[src/rtl/interrupt_pkg.sv]
`default_nettype none
// ============================================================================
// Module : interrupt_pkg
// Brief  : Shared states, sources, vectors and status-bit helpers for the
//          interrupt sequencer.
// Rev    : 1.0  initial release
// ============================================================================
package interrupt_pkg;

  typedef enum logic [2:0] {
    S_IDLE     = 3'd0,
    S_DUMMY    = 3'd1,
    S_PUSH_PCH = 3'd2,
    S_PUSH_PCL = 3'd3,
    S_PUSH_P   = 3'd4,
    S_VEC_LO   = 3'd5,
    S_VEC_HI   = 3'd6
  } state_t;

  typedef enum logic [1:0] {
    SRC_RESET = 2'd0,
    SRC_NMI   = 2'd1,
    SRC_IRQ   = 2'd2,
    SRC_BRK   = 2'd3
  } src_t;

  localparam logic [15:0] C_VEC_NMI    = 16'hFFFA;
  localparam logic [15:0] C_VEC_RESET  = 16'hFFFC;
  localparam logic [15:0] C_VEC_IRQ    = 16'hFFFE;
  localparam logic [7:0]  C_STACK_PAGE = 8'h01;

  localparam int C_P_BIT_I = 2;
  localparam int C_P_BIT_B = 4;
  localparam int C_P_BIT_U = 5;

  function automatic logic [15:0] vector_of(input src_t src);
    case (src)
      SRC_RESET: vector_of = C_VEC_RESET;
      SRC_NMI:   vector_of = C_VEC_NMI;
      default:   vector_of = C_VEC_IRQ;
    endcase
  endfunction

  function automatic logic [7:0] pushed_p(input logic [7:0] p, input logic brk);
    pushed_p            = p;
    pushed_p[C_P_BIT_U] = 1'b1;
    pushed_p[C_P_BIT_B] = brk;
  endfunction

endpackage
`default_nettype wire

[src/rtl/interrupt_sequencer.sv]
`default_nettype none
// ============================================================================
// Module : interrupt_sequencer
// Brief  : Reset / NMI / IRQ / BRK entry sequence: dummy read, three stack
//          pushes, two vector reads. Optional macro INT_NMI_HIJACK_EN lets a
//          late NMI steal the vector of an IRQ/BRK sequence.
// Rev    : 1.0  initial release
// ============================================================================
module interrupt_sequencer
  import interrupt_pkg::*;
(
  input  logic        clk_ph1,
  input  logic        rst,
  input  logic        int_req,
  input  logic        nmi_pending,
  input  logic        irq_pending,
  input  logic        brk_op,
  input  logic        rdy,
  input  logic [15:0] pc_in,
  input  logic [7:0]  sp_in,
  input  logic [7:0]  p_in,
  input  logic [7:0]  din,
  output logic [15:0] addr,
  output logic [7:0]  dout,
  output logic        rw,
  output logic        sp_dec,
  output logic        pc_load,
  output logic [15:0] pc_out,
  output logic        set_i,
  output logic        busy,
  output logic        int_clr,
  output logic        nmi_clr,
  output logic        done
);

  state_t      r_state;
  state_t      w_next;
  src_t        r_src;
  src_t        w_src;
  logic        r_reset_seq;
  logic [15:0] r_vec;
  logic [7:0]  r_pc_lo;
  logic [15:0] r_pc_out;
  logic        w_int_go;
  logic        w_go;
  logic        w_stall;
  logic        w_hijack;

  // An int_req with nothing pending is spurious and does not start a sequence.
  assign w_int_go = int_req & (nmi_pending | irq_pending);
  assign w_go     = r_reset_seq | w_int_go | brk_op;
  assign w_stall  = ~rdy & ((r_state == S_DUMMY) | (r_state == S_VEC_LO) |
                            (r_state == S_VEC_HI));

  always_comb begin
    w_src = SRC_BRK;
    if (r_reset_seq)   w_src = SRC_RESET;
    else if (w_int_go) w_src = nmi_pending ? SRC_NMI : SRC_IRQ;
  end

`ifdef INT_NMI_HIJACK_EN
  assign w_hijack = (r_state == S_PUSH_P) && nmi_pending &&
                    ((r_src == SRC_IRQ) || (r_src == SRC_BRK));
  assign nmi_clr  = (r_state == S_PUSH_P) && ((r_src == SRC_NMI) || w_hijack);
`else
  assign w_hijack = 1'b0;
  assign nmi_clr  = (r_state == S_IDLE) && w_go && (w_src == SRC_NMI);
`endif

  always_ff @(posedge clk_ph1 or posedge rst) begin
    if (rst) begin
      r_state     <= S_IDLE;
      r_reset_seq <= 1'b1;
      r_src       <= SRC_RESET;
      r_vec       <= 16'h0000;
      r_pc_lo     <= 8'h00;
      r_pc_out    <= 16'h0000;
    end else begin
      r_state <= w_next;
      if ((r_state == S_IDLE) && w_go) begin
        r_src       <= w_src;
        r_vec       <= vector_of(w_src);
        r_reset_seq <= 1'b0;
      end
      if (w_hijack)
        r_vec <= C_VEC_NMI;
      if ((r_state == S_VEC_LO) && rdy)
        r_pc_lo <= din;
      if ((r_state == S_VEC_HI) && rdy)
        r_pc_out <= {din, r_pc_lo};
    end
  end

  always_comb begin
    w_next = r_state;
    case (r_state)
      S_IDLE:     if (w_go) w_next = S_DUMMY;
      S_DUMMY:    if (!w_stall) w_next = S_PUSH_PCH;
      S_PUSH_PCH: w_next = S_PUSH_PCL;
      S_PUSH_PCL: w_next = S_PUSH_P;
      S_PUSH_P:   w_next = S_VEC_LO;
      S_VEC_LO:   if (!w_stall) w_next = S_VEC_HI;
      S_VEC_HI:   if (!w_stall) w_next = S_IDLE;
      default:    w_next = S_IDLE;
    endcase
  end

  // Reset sequences walk the push states as reads so the stack is untouched.
  always_comb begin
    addr    = 16'h0000;
    dout    = 8'h00;
    rw      = 1'b1;
    sp_dec  = 1'b0;
    pc_load = 1'b0;
    set_i   = 1'b0;
    done    = 1'b0;
    int_clr = 1'b0;
    pc_out  = r_pc_out;
    busy    = (r_state != S_IDLE);
    case (r_state)
      S_DUMMY: addr = pc_in;
      S_PUSH_PCH: begin
        addr   = {C_STACK_PAGE, sp_in};
        dout   = pc_in[15:8];
        rw     = (r_src == SRC_RESET);
        sp_dec = 1'b1;
      end
      S_PUSH_PCL: begin
        addr   = {C_STACK_PAGE, sp_in};
        dout   = pc_in[7:0];
        rw     = (r_src == SRC_RESET);
        sp_dec = 1'b1;
      end
      S_PUSH_P: begin
        addr   = {C_STACK_PAGE, sp_in};
        dout   = pushed_p(p_in, r_src == SRC_BRK);
        rw     = (r_src == SRC_RESET);
        sp_dec = 1'b1;
      end
      S_VEC_LO: addr = r_vec;
      S_VEC_HI: begin
        addr    = r_vec + 16'd1;
        pc_out  = {din, r_pc_lo};
        pc_load = rdy;
        set_i   = rdy;
        done    = rdy;
        int_clr = rdy & (r_src != SRC_BRK);
      end
      default: ;
    endcase
  end

endmodule
`default_nettype wire
[config.mk]
export PLATFORM = ihp-sg13g2
export DESIGN_NAME = interrupt_sequencer
export DESIGN_NICKNAME = d
export VERILOG_FILES = /design/src/rtl/interrupt_pkg.sv /design/src/rtl/interrupt_sequencer.sv
export SDC_FILE = /design/constraint.sdc
export NUM_CORES = 1
export LEC_CHECK = 0
export ABC_AREA = 1
export ABC_CLOCK_PERIOD_IN_PS = 1850
export BUFFER_PORTS_ARGS = -buffer_cell sg13g2_buf_4
export CAP_MARGIN = 20
export CORE_MARGIN = 35
export CORE_UTILIZATION = 30
export DETAILED_ROUTE_END_ITERATION = 8
export GPL_ROUTABILITY_DRIVEN = 0
export GPL_TIMING_DRIVEN = 0
export HOLD_SLACK_MARGIN = 0.03
export PLACE_DENSITY = 0.63
export REMOVE_ABC_BUFFERS = 1
export SLEW_MARGIN = 20
export SYNTH_ARGS = -nofsm -noshare
export SYNTH_HDL_FRONTEND = slang
export SYNTH_SLANG_ARGS = --single-unit
export TNS_END_PERCENT = 5
[constraint.sdc]
create_clock -name clk_ph1 -period 1.85 [get_ports clk_ph1]
set_clock_uncertainty 0.1 [all_clocks]
set_input_delay 0.37 -clock clk_ph1 [delete_from_list [all_inputs] [get_ports clk_ph1]]
set_output_delay 0.37 -clock clk_ph1 [all_outputs]
set_load 0.02 [all_outputs]
==> summary.txt, run 1 <==
Outcome
  • Run status: finished clean

Clock network
  • Clock slew at reported path FFs: 0.04 ns
  • CTS sink count: 33
  • Clk Latency, worst-skew pair: 0.22 ns
  • H-tree levels: 3
  • CTS Hold Bufs: 0
  • Max clock buf depth: 2
  • Cts bufs inserted: 9
  • Root Driver: buf_4
  • CTS tree: built

Final layout
  • Area delta synth->final: 44.53%
  • Non-filler cells, final: roughly 400
  • Fraction of layout cells with a size suffix above 1: between 30% and 40%
  • Nets: about 440
  • # diodes: 0

Pwr
  • Reg power frac: approximately 38%
  • Pwr/cell area: 783.0 nW/um2
  • Gate power share: a little over half
  • VDD IR max: 8.452 mV
  • Leak pwr: around 430 nW
  • Clk network pwr share: ~9.0%
  • Switching share of power: 37.24%
  • Switch Pwr: 1.510 mW
  • P_int: roughly 2.5 mW

Logic synthesis
  • Seq/Total Area, Yosys: between 40% and 50%
  • #FFs+latches synth: 33
  • Top FF cell, synth: dfrbpq_1
  • Post-synthesis cell type count: 18
  • Mapped Area: ~3600 um2
  • Synth area leader: dfrbpq_1
  • Most area-consuming cells after synthesis: dfrbpq_1 45%, nand2_1 16%, o21ai_1 10%, inv_1 5.5%, a21oi_1 5.1%
  • Syn Area/Cell: between 10 and 15 um2
  • Synth top area share: between 40 and 50%
  • Cells after Synth: 275
  • Cell with the most instances after synthesis: nand2_1
  • Synth cell count leaders: 79 x nand2_1, 41 x o21ai_1, 36 x inv_1
  • Synthesis Warnings: 1

Min path
  • HP Class: register to register
  • Hold Startpoint: r_vec[14]
  • Hold depth: 1
  • Worst Hold Path EP: r_vec[14]

Timing
  • Endpoints failing setup: 0
  • Final Cycle Share: a little over nine tenths
  • Slew @ Worst Pin: 0.2970 ns
  • Final Max Slew Viols: 0
  • Minimum clock period: roughly 1.8 ns
  • Slew Limit Headroom: between 80 and 90%
  • Fin. Hold Viols: 0
  • FMAX: approximately 570 MHz
  • Max-fanout violation count: 0
  • RSZ-0062 raised after global routing: false
  • Setup_tns: 0 ns

Critical path
  • R2R Path Start: r_state[2]
  • Flop-to-flop setup slack: 0.49 ns
  • Crit Reg-Reg Endpoint: r_pc_out[15]
  • Worst Setup SP: r_state[2]
  • Worst path required time: roughly 1.4 ns
  • Type of origin of the critical path: register
  • Kind of critical path: register to output pin
  • CP max FO: 8
  • Data arrival, critical path: 1.28 ns
  • CP Capture Type: output pin
  • R2R cell count: 9

Routing
  • DRT Pass-1 Iters: 4
  • Iteration-0 DRC count of the detailed router: about 50
  • Final ANT Viol Nets: 0
  • DR WL/cell: around 27 um
  • Residual DRC count: 0
  • Post-Route WL: between 10000 and 15000 um
  • DR vias/cell: roughly 5.2
  • Routed vias: approximately 2100

Global route
  • Total GRT Usage: approximately 4.5%
  • First-pass GRT wire length: approximately 15000 um
  • Initial antenna violation count: 0
  • Vias in the first global route: approximately 2200
  • Pin count of the biggest net entering global routing: 9
  • Overflow after GRT: 0

Die
  • Die Span Y: roughly 180 um
  • Row count: 28
  • Die area: 32140 um2
  • Core footprint: around 12000 um2
  • Initial Util: slightly above 30%
  • N_taps: 0
  • Die width: 179.3 um
  • Num ports: 95

Placement
  • I/O Buffers: 92
  • Inst Count DP: around 380
  • Detail Placement HPWL: 9295 um

Run
  • MaxCap Viol Count: 0
==> metrics by stage <==
stage / instance area, um2 / util, % / power (mW) / setup WS (ns) / hold WS, ns
3_3_place_gp: 4732 / 41.03 / 3.598 / -1.476 / 0.1777
4_1_cts: 5151 / 44.67 / 4.095 / 0.007612 / 0.1949
5_1_grt: 5176 / 44.89 / 4.325 / 0.002020 / 0.2049
6_report: 5176 / 44.89 / 4.053 / 0.09615 / 0.1910
2_1_floorplan: 3397 / - / 2.544 / -0.8341 / 0.1679
3_5_place_dp: 4913 / 42.61 / 3.679 / -0.2312 / 0.1824
==> layout by cell type (no fill, tap or decap), drive strengths merged <==
cell type,n
buf,128
nor3,3
nand2b,2
nand3,19
inv,44
nand2,81
nor2,22
dfrbpq,33
a21oi,22
o21ai,41
==> flip-flops by register name (all words and copies together) (netlist names) <==
register,cells
r_reset_seq,1
r_src,2
r_pc_out,16
r_pc_lo,8
r_vec,3
r_state,3
==> layout make-up <==
type	count	area (um2)
clock buffer	9	130.6
inverter	37	206.8
sequential	33	1618
multi-input combinational	190	1577
fill	743	6356
clock inverter	7	38.10
timing repair buffer	119	1606
==> critical path, cell delays in order (launching register included) <==
cell and delay (ns):
dfrbpq_2 0.21, buf_8 0.09, nand3_1 0.08, buf_2 0.10, buf_2 0.11, o21ai_1 0.07, nand2_2 0.07, buf_2 0.13
o21ai_1 0.07, buf_4 0.14
==> layer usage <==
metal / vias up / GRT usage [%] / wire length, um
Metal1: 1136 / - / -
Metal2: 913 / 9.013 / 4566
Metal4: 0 / 0 / 44
Metal3: 10 / 8.837 / 6178
Metal5: - / 0 / 0
==> cell families after synthesis <==
kind of cell           count (synthesis)  synth area share (%)
DFF                                   33                 45.14
buffers and inverters                 52                 10.84
and+or+nand+nor                      127                 27.76
AOI/OAI and AO/OA                     63                 16.26
==> worst max path at each step <==
stage               depth (start not counted)  slack, ns       end
global route                                9      0.002  addr[14]
global placement                            5      -1.48   int_clr
finish                                      9        0.1  addr[10]
detailed placement                          9      -0.23     set_i
floorplan                                   4      -0.83   int_clr
CTS                                         7      0.008  addr[14]
==> repair_timing <==
item / 4_1_cts / 5_1_grt
resized for setup: 16 / 6
gates cloned: 0 / 0
setup buffers: 1 / 1
endpoints found under the setup margin: 31 / 30
==> power groups by stage <==
stage               registers (mW)  logic (mW)  clock network (mW)
floorplan                     1.51        1.04                   0
global placement              1.53        2.07                   0
finish                        1.52        2.16               0.366
global route                  1.55        2.37               0.404
detailed placement            1.53        2.15                   0
CTS                           1.53        2.19               0.376
Power figures use the tool's default switching activity.
==> run 2, diff against run 1 <==
Settings changed: ABC_AREA 1 to unset, PLACE_DENSITY 0.63 to 0.62.
==> run 2 against run 1 <==
Register-to-register slack got worse by 0.06 ns. Sequential cell count unchanged. Final cell count decreased by 9.9%. Sequential share of layout area decreased by 1.7 points. Combinational power increased by 7%. Core utilization decreased by 0.93 points. Setup slack improved by 0.012 ns. Critical path depth decreased by 1. Non-clock buffer count increased by 2. Power increased by 2.3%. Critical endpoint is now addr[15]. Largest power group unchanged. Worst hold slack improved by 0.020 ns. Fmax increased by 0.67%.
==> summary.txt, run 2 <==
Routing
  • Iteration-0 DRC count of the detailed router: 93 (+90%)
  • DR WL/cell: 33.14 um (+21%)
  • Residual DRC count: 0 (unchanged)
  • DRT Pass-1 Iters: 4 (unchanged)
  • Final ANT Viol Nets: 0 (unchanged)
  • Routed vias: 2093 (+1.7%)
  • DR vias/cell: 5.879 (+13%)
  • Post-Route WL: 11800 um (+9.4%)

Final layout
  • # diodes: 0 (unchanged)
  • Most flops, register: r_pc_out
  • Final instance area: 5481 um2 (+5.9%)
  • Commonest non-fill, non-tap cell in the layout: buf_4
  • Commonest non-fill, non-tap cells in the layout: 104 x buf_4, 40 x mux2_1, 32 x dfrbpq_1
  • Largest register FFs: 16 (unchanged)
  • Non-filler cells, final: 356 (-9.9%)
  • Fraction of layout cells with a size suffix above 1: 35.96% (+4.6 points)
  • Nets: 398 (-8.9%)
  • Utilization after layout: 43.95% (-0.93 points)
  • Area delta synth->final: 40.77%
  • Biggest regs: r_pc_out x16, r_pc_lo x8

Min path
  • Hold Startpoint: r_vec[1]
  • Hold depth: 2 (+1)
  • HP Class: register to register

Placement
  • Inst Count DP: 340 (-9.8%)
  • I/O Buffers: 92 (unchanged)
  • Dpl ws: 0.0009198 ns (+0.2322 ns)
  • DP Area: 5245 um2 (+6.8%)
  • Detail Placement HPWL: 9998 um (+7.6%)

Critical path
  • R2R cell count: 6 (-3)
  • R2R Path Start: r_state[1]
  • Kind of critical path: register to output pin
  • CP Capture Type: output pin
  • Type of origin of the critical path: register
  • Worst path required time: 1.38 ns (about the same)
  • CP max FO: 8 (unchanged)
  • Data arrival, critical path: 1.27 ns (about the same)
  • Worst Setup SP: r_state[2]

Logic synthesis
  • Cells after Synth: 234 (-15%)
  • XOR/XNOR share of the synthesized area: 0% (unchanged)
  • Synth top area share: 41.52% (-3.6 points)
  • Largest family of logic cells by synthesized area: multiplexers
  • Synth area leader: dfrbpq_1
  • Most area-consuming cells after synthesis: dfrbpq_1 42%, mux2_1 19%, o21ai_1 5.6%, a21oi_1 4.7%, a22oi_1 3.9%
  • #FFs+latches synth: 33 (unchanged)
  • Post-synthesis mux area share: 18.64% (+19 points)
  • Post-synthesis cell type count: 25 (+7)
  • Synthesis Warnings: 1 (unchanged)
  • Compound-Gate Fraction of Synth Area: 18.58% (+2.3 points)
  • Simple logic cell fraction of the synthesized area: 14.63% (-13 points)
  • Mapped Area: 3894 um2 (+8.7%)
  • Seq/Total Area, Yosys: 41.52% (-3.6 points)
  • Syn Area/Cell: 16.64 um2 (+28%)
  • Top FF cell, synth: dfrbpq_1
  • Cell with the most instances after synthesis: mux2_1
  • Synth cell count leaders: 40 x mux2_1, 33 x dfrbpq_1, 24 x o21ai_1

Global route
  • Overflow after GRT: 0 (unchanged)
  • Initial antenna violation count: 0 (unchanged)
  • Vias in the first global route: 2257 (+3.6%)
  • Pin count of the biggest net entering global routing: 9 (unchanged)
  • First-pass GRT wire length: 16980 um (+9.8%)
  • Total GRT Usage: 4.619% (+0.15 points)

Outcome
  • Run status: finished clean

Pwr
  • VDD IR max: 6.307 mV (-25%)
  • Gate power share: 55.9% (+2.5 points)
  • Switching share of power: 36.13% (-1.1 points)
  • Clk network pwr share: 8.8% (-0.2 points)
  • Switch Pwr: 1.498 mW (-0.76%)
  • Leak pwr: 478.6 nW (+11%)
  • Tot Pwr: 4.146 mW (+2.3%)
  • Reg power frac: 35.3% (-2.3 points)
  • Pwr/cell area: 756.4 nW/um2 (-3.4%)
  • P_int: 2.648 mW (+4.1%)

Die
  • Die area: 33830 um2 (+5.3%)
  • N_taps: 0 (unchanged)
  • Core footprint: 12470 um2 (+8.1%)
  • Row count: 29 (+3.6%)
  • Num ports: 95 (unchanged)
  • Die width: 183.9 um (+2.6%)
  • Die Span Y: 183.9 um (+2.6%)
  • Initial Util: 31.22% (+0.17 points)

Timing
  • Max-fanout violation count: 0 (unchanged)
  • Slew Limit Headroom: 89.10% (+0.95 points)
  • Final Max Slew Viols: 0 (unchanged)
  • Endpoints failing setup: 0 (unchanged)
  • Worst Setup Slack, final: 0.1078 ns (+0.01164 ns)
  • Setup_tns: 0 ns (unchanged)
  • Fin. Hold Viols: 0 (unchanged)
  • Slew @ Worst Pin: 0.2732 ns (-0.02372 ns)
  • FMAX: 574.0 MHz (+0.67%)
  • Minimum clock period: 1.742 ns (-0.01164 ns)
  • Hold Slack: 0.2110 ns (+0.02003 ns)
  • Final Cycle Share: 94.17% (-0.63 points)

Clock network
  • Root Driver: buf_4
  • CTS Hold Bufs: 0 (unchanged)
  • H-tree levels: 3 (unchanged)
  • CTS tree: built
  • Cts bufs inserted: 9 (unchanged)
  • CTS sink count: 33 (unchanged)
  • Max clock buf depth: 2 (unchanged)
  • Clock slew at reported path FFs: 0.04 ns (about the same)
  • Clk Latency, worst-skew pair: 0.22 ns (about the same)

Run
  • MaxCap Viol Count: 0 (unchanged)
run 2: changes by cell type after synthesis, moves of 9 or more:
cell / previous run / this run
nand2_1: 79 / 16
inv_1: 36 / 9
o21ai_1: 41 / 24
nand3_1: 19 / 5
nor2_1: 20 / 7
a22oi_1: 0 / 14
nor2b_1: 0 / 9
mux2_1: 0 / 40
a21o_1: 0 / 9
run 2: kinds of logic after synthesis:
family / after synthesis
buffers and inverters: 26
flip-flops: 33
AO/OA/AOI/OAI: 71
AND/OR/NAND/NOR: 64
multiplexers: 40
run 2: final timing paths:
check                                     to  slack (ns)
worst max-delay path                addr[15]        0.11
worst min-delay path                r_vec[1]        0.21
worst max register to register   r_pc_out[9]        0.43
worst min register to register      r_vec[1]        0.21
max in group asynchronous       r_pc_out[13]        0.86
min in group asynchronous          r_vec[14]        0.49
run 2: timing repair:
| action | in CTS | in global routing |
|---|---|---|
| gates resized for setup | 10 | 11 |
| cloned | 0 | 0 |
| setup buffers | 0 | 0 |
| setup endpoints to repair | 33 | 34 |
run 2: area by class of cell:
| class | count | area [um2] |
|---|---|---|
| Timing Repair Buffer | 121 | 1597 |
| Sequential cell | 33 | 1618 |
| Clock inverter | 7 | 38.10 |
| Fill cell | 759 | 6989 |
| Multi-Input combinational cell | 175 | 2034 |
| Clock buffer | 9 | 130.6 |
| Inverter | 11 | 63.50 |
run 2: metal layers:
| metal | up-vias | GRT usage, % | wire (um) |
|---|---|---|---|
| Metal3 | 28 | 7.070 | 4937 |
| Metal5 | - | 0 | 0 |
| Metal1 | 1098 | - | - |
| Metal4 | 0 | 0 | 142 |
| Metal2 | 967 | 11.91 | 6719 |
run 2: critical path, stage by stage (launching register included):
cell and delay (ns):
dfrbpq_1 0.19, buf_2 0.15, inv_2 0.05, buf_2 0.12, nor2_2 0.08, buf_2 0.15, nand2_2 0.13, nand2_1 0.07
buf_4 0.11
run 2: power by group through the flow:
stage               logic [mW]  registers, mW  clock network [mW]
floorplan                 1.12           1.53                   0
global placement          2.04           1.61                   0
detailed placement        2.29           1.47                   0
CTS                       2.32           1.46               0.377
global route              2.51           1.49               0.408
finish                    2.32           1.46               0.364
==> run 3, diff against run 2 <==
Settings changed: ABC_CLOCK_PERIOD_IN_PS 1850 to 1500, CORE_MARGIN 35 to 20, PLACE_DENSITY 0.62 to 0.64.
Clock period 1.85 ns to 1.5 ns, I/O delays scaled along.
==> run 3 against run 2 <==
The flow now finishes with violations (setup timing). Sequential power increased by 25%. Power increased by 45%. Largest power group unchanged. Sequential cell count unchanged. Global-route usage rose by 1.5 points. Via count rose by 9.8%. Worst hold slack got worse by 0.028 ns. Critical path depth up 2. Core utilization increased by 7.1 points. Combinational power increased by 61%. Die area is 30% lower. Wire length decreased by 4.9%.
==> summary.txt, run 3 (synthesis gave the netlist of run 2 again) <==
Die
  • Die area: 23690 um2 (-30%)
  • Core footprint: 12470 um2 (unchanged)
  • Num ports: 95 (unchanged)
  • N_taps: 0 (unchanged)
  • Die width: 153.9 um (-16%)
  • Initial Util: 31.22% (unchanged)
  • Row count: 29 (unchanged)
  • Die Span Y: 153.9 um (-16%)

Routing
  • Top Layer Used: Metal4
  • DRT Pass-1 Iters: 4 (unchanged)
  • Final ANT Viol Nets: 0 (unchanged)
  • Routed vias: 2298 (+9.8%)
  • Metal2 wire length: 6313 um (-6.0%)
  • DR vias/cell: 5.832 (-0.79%)
  • DR WL/cell: 28.47 um (-14%)
  • DR WL Metal3: 4562 um (-7.6%)
  • DR WL Metal4: 342 um (+140%)
  • Iteration-0 DRC count of the detailed router: 128 (+38%)
  • Residual DRC count: 0 (unchanged)
  • Post-Route WL: 11220 um (-4.9%)

Timing
  • Minimum clock period: 1.551 ns
  • Slew @ Worst Pin: 0.2717 ns (-0.001562 ns)
  • Endpoints failing setup: 15 (+15)
  • Final Cycle Share: 103.4%
  • Max-fanout violation count: 0 (unchanged)
  • Fin. Hold Viols: 0 (unchanged)
  • FMAX: about 640 MHz
  • Worst Setup Slack, final: -0.05061 ns (-0.1584 ns)
  • Setup_tns: -0.1787 ns (-0.1787 ns)
  • Final Max Slew Viols: 0 (unchanged)
  • Slew Limit Headroom: 89.16% (about the same)
  • RSZ-0062 raised after global routing: true

Final layout
  • Commonest non-fill, non-tap cells in the layout: 82 x buf_4, 40 x mux2_1, 39 x buf_1
  • Area delta synth->final: 63.65%
  • # diodes: 0 (unchanged)
  • Fill count: 708 (-6.7%)
  • Biggest regs: r_pc_out x16, r_pc_lo x8
  • Commonest non-fill, non-tap cell in the layout: buf_4
  • Most flops, register: r_pc_out
  • Fraction of layout cells with a size suffix above 1: 40.10% (+4.1 points)
  • Nets: 436 (+9.5%)
  • Largest register FFs: 16 (unchanged)

Pwr
  • VDD IR max: 13.81 mV (+120%)
  • Tot Pwr: 6.014 mW (+45%)
  • Leak pwr: 445.7 nW (-6.9%)
  • Pwr/cell area: 943.8 nW/um2 (+25%)

Critical path
  • R2R cell count: 7 (+1)
  • Data arrival, critical path: 1.15 ns (-0.12 ns)
  • Flop-to-flop setup slack: 0.07 ns (-0.36 ns)
  • Worst Setup SP: r_state[2]
  • Critical Path End: addr[9]
  • R2R Path Start: r_state[2]
  • Crit Reg-Reg Endpoint: r_pc_out[2]
  • Worst path required time: 1.10 ns (-0.28 ns)
  • CP Capture Type: output pin
  • Type of origin of the critical path: register
  • CP max FO: 8 (unchanged)
  • Kind of critical path: register to output pin

Clock network
  • CTS tree: built
  • Clk Latency, worst-skew pair: 0.21 ns (about the same)
  • Cts bufs inserted: 9 (unchanged)
  • Max clock buf depth: 2 (unchanged)
  • CTS sink count: 33 (unchanged)
  • Clock slew at reported path FFs: 0.05 ns (about the same)
  • Root Driver: buf_4
  • H-tree levels: 3 (unchanged)
  • CTS Hold Bufs: 0 (unchanged)

Placement
  • I/O Buffers: 92 (unchanged)
  • Detail Placement HPWL: 8386 um (-16%)

Outcome
  • Violated checks: setup timing
  • Run status: finished, violations left

Global route
  • Initial antenna violation count: 0 (unchanged)
  • Pin count of the biggest net entering global routing: 9 (unchanged)
  • Overflow after GRT: 0 (unchanged)
  • First-pass GRT wire length: 16210 um (-4.5%)
  • Total GRT Usage: 6.109% (+1.5 points)
  • Vias in the first global route: 2260 (+0.13%)

Run
  • MaxCap Viol Count: 0 (unchanged)

Min path
  • HP Class: input port to register
[run 3: worst max-delay path, cell delays in order, from the launching register on]
cell	delay (ns)
dfrbpq_2	0.21
buf_8	0.09
buf_16	0.08
inv_8	0.02
buf_8	0.06
nor2_2	0.04
buf_8	0.09
buf_1	0.07
o21ai_1	0.12
nand2_2	0.08
buf_8	0.09
[run 3: final cells by class]
cell class              count  area [um2]  share of cell area (%)
multi-input cells         175        2074                   32.55
flip-flops and latches     33        1622                   25.46
clock buffers               9       130.6                   2.050
clock inverters             7       38.10                  0.5980
inverters                  11       85.28                   1.338
repair buffers            159        2422                   38.01
[run 3: layer usage]
metal	vias up	GRT usage, %
Metal1	1186	-
Metal2	1056	16.21
Metal3	56	9.102
Metal4	0	0
Metal5	-	0
[run 3: repair_timing]
item / 4_1_cts / 5_1_grt
resized for setup: 75 / 25
pin swaps: 13 / 21
setup buffers: 16 / 26
endpoints found under the hold margin: 0 / 0
cloned: 0 / 0
endpoints found under the setup margin: 49 / 46
[run 3: worst min path at each step]
stage,startpoint,endpoint,slack (ns),cells after the start
after floorplan,r_vec[1],r_vec[1],0.16,2
after global placement,r_vec[1],r_vec[1],0.19,2
after detailed placement,r_vec[1],r_vec[1],0.19,2
after CTS,din[6],r_pc_out[14],0.17,2
after global routing,din[6],r_pc_lo[6],0.16,2
final,din[5],r_pc_lo[5],0.18,2
[run 3: report_power, final]
part / switching, mW / total [mW] / internal (mW)
Clock: 0.220 / 0.454 / 0.234
Combinational: 1.65 / 3.73 / 2.08
Sequential: 0.159 / 1.83 / 1.67
Total: 2.02 / 6.01 / 3.99
[run 3: metrics by stage]
stage               utilization (%)  std cells  area, um2  hold WS, ns  setup WS (ns)
floorplan                         -        219       3700       0.1638       -0.06156
CTS                           48.31        368       6024       0.1700       -0.06937
finish                        51.10        394       6372       0.1828       -0.05061
global route                  51.10        394       6372       0.1630        -0.1111
global placement              40.38        311       5035       0.1852        -0.4382
detailed placement            42.06        340       5245       0.1858        -0.5900
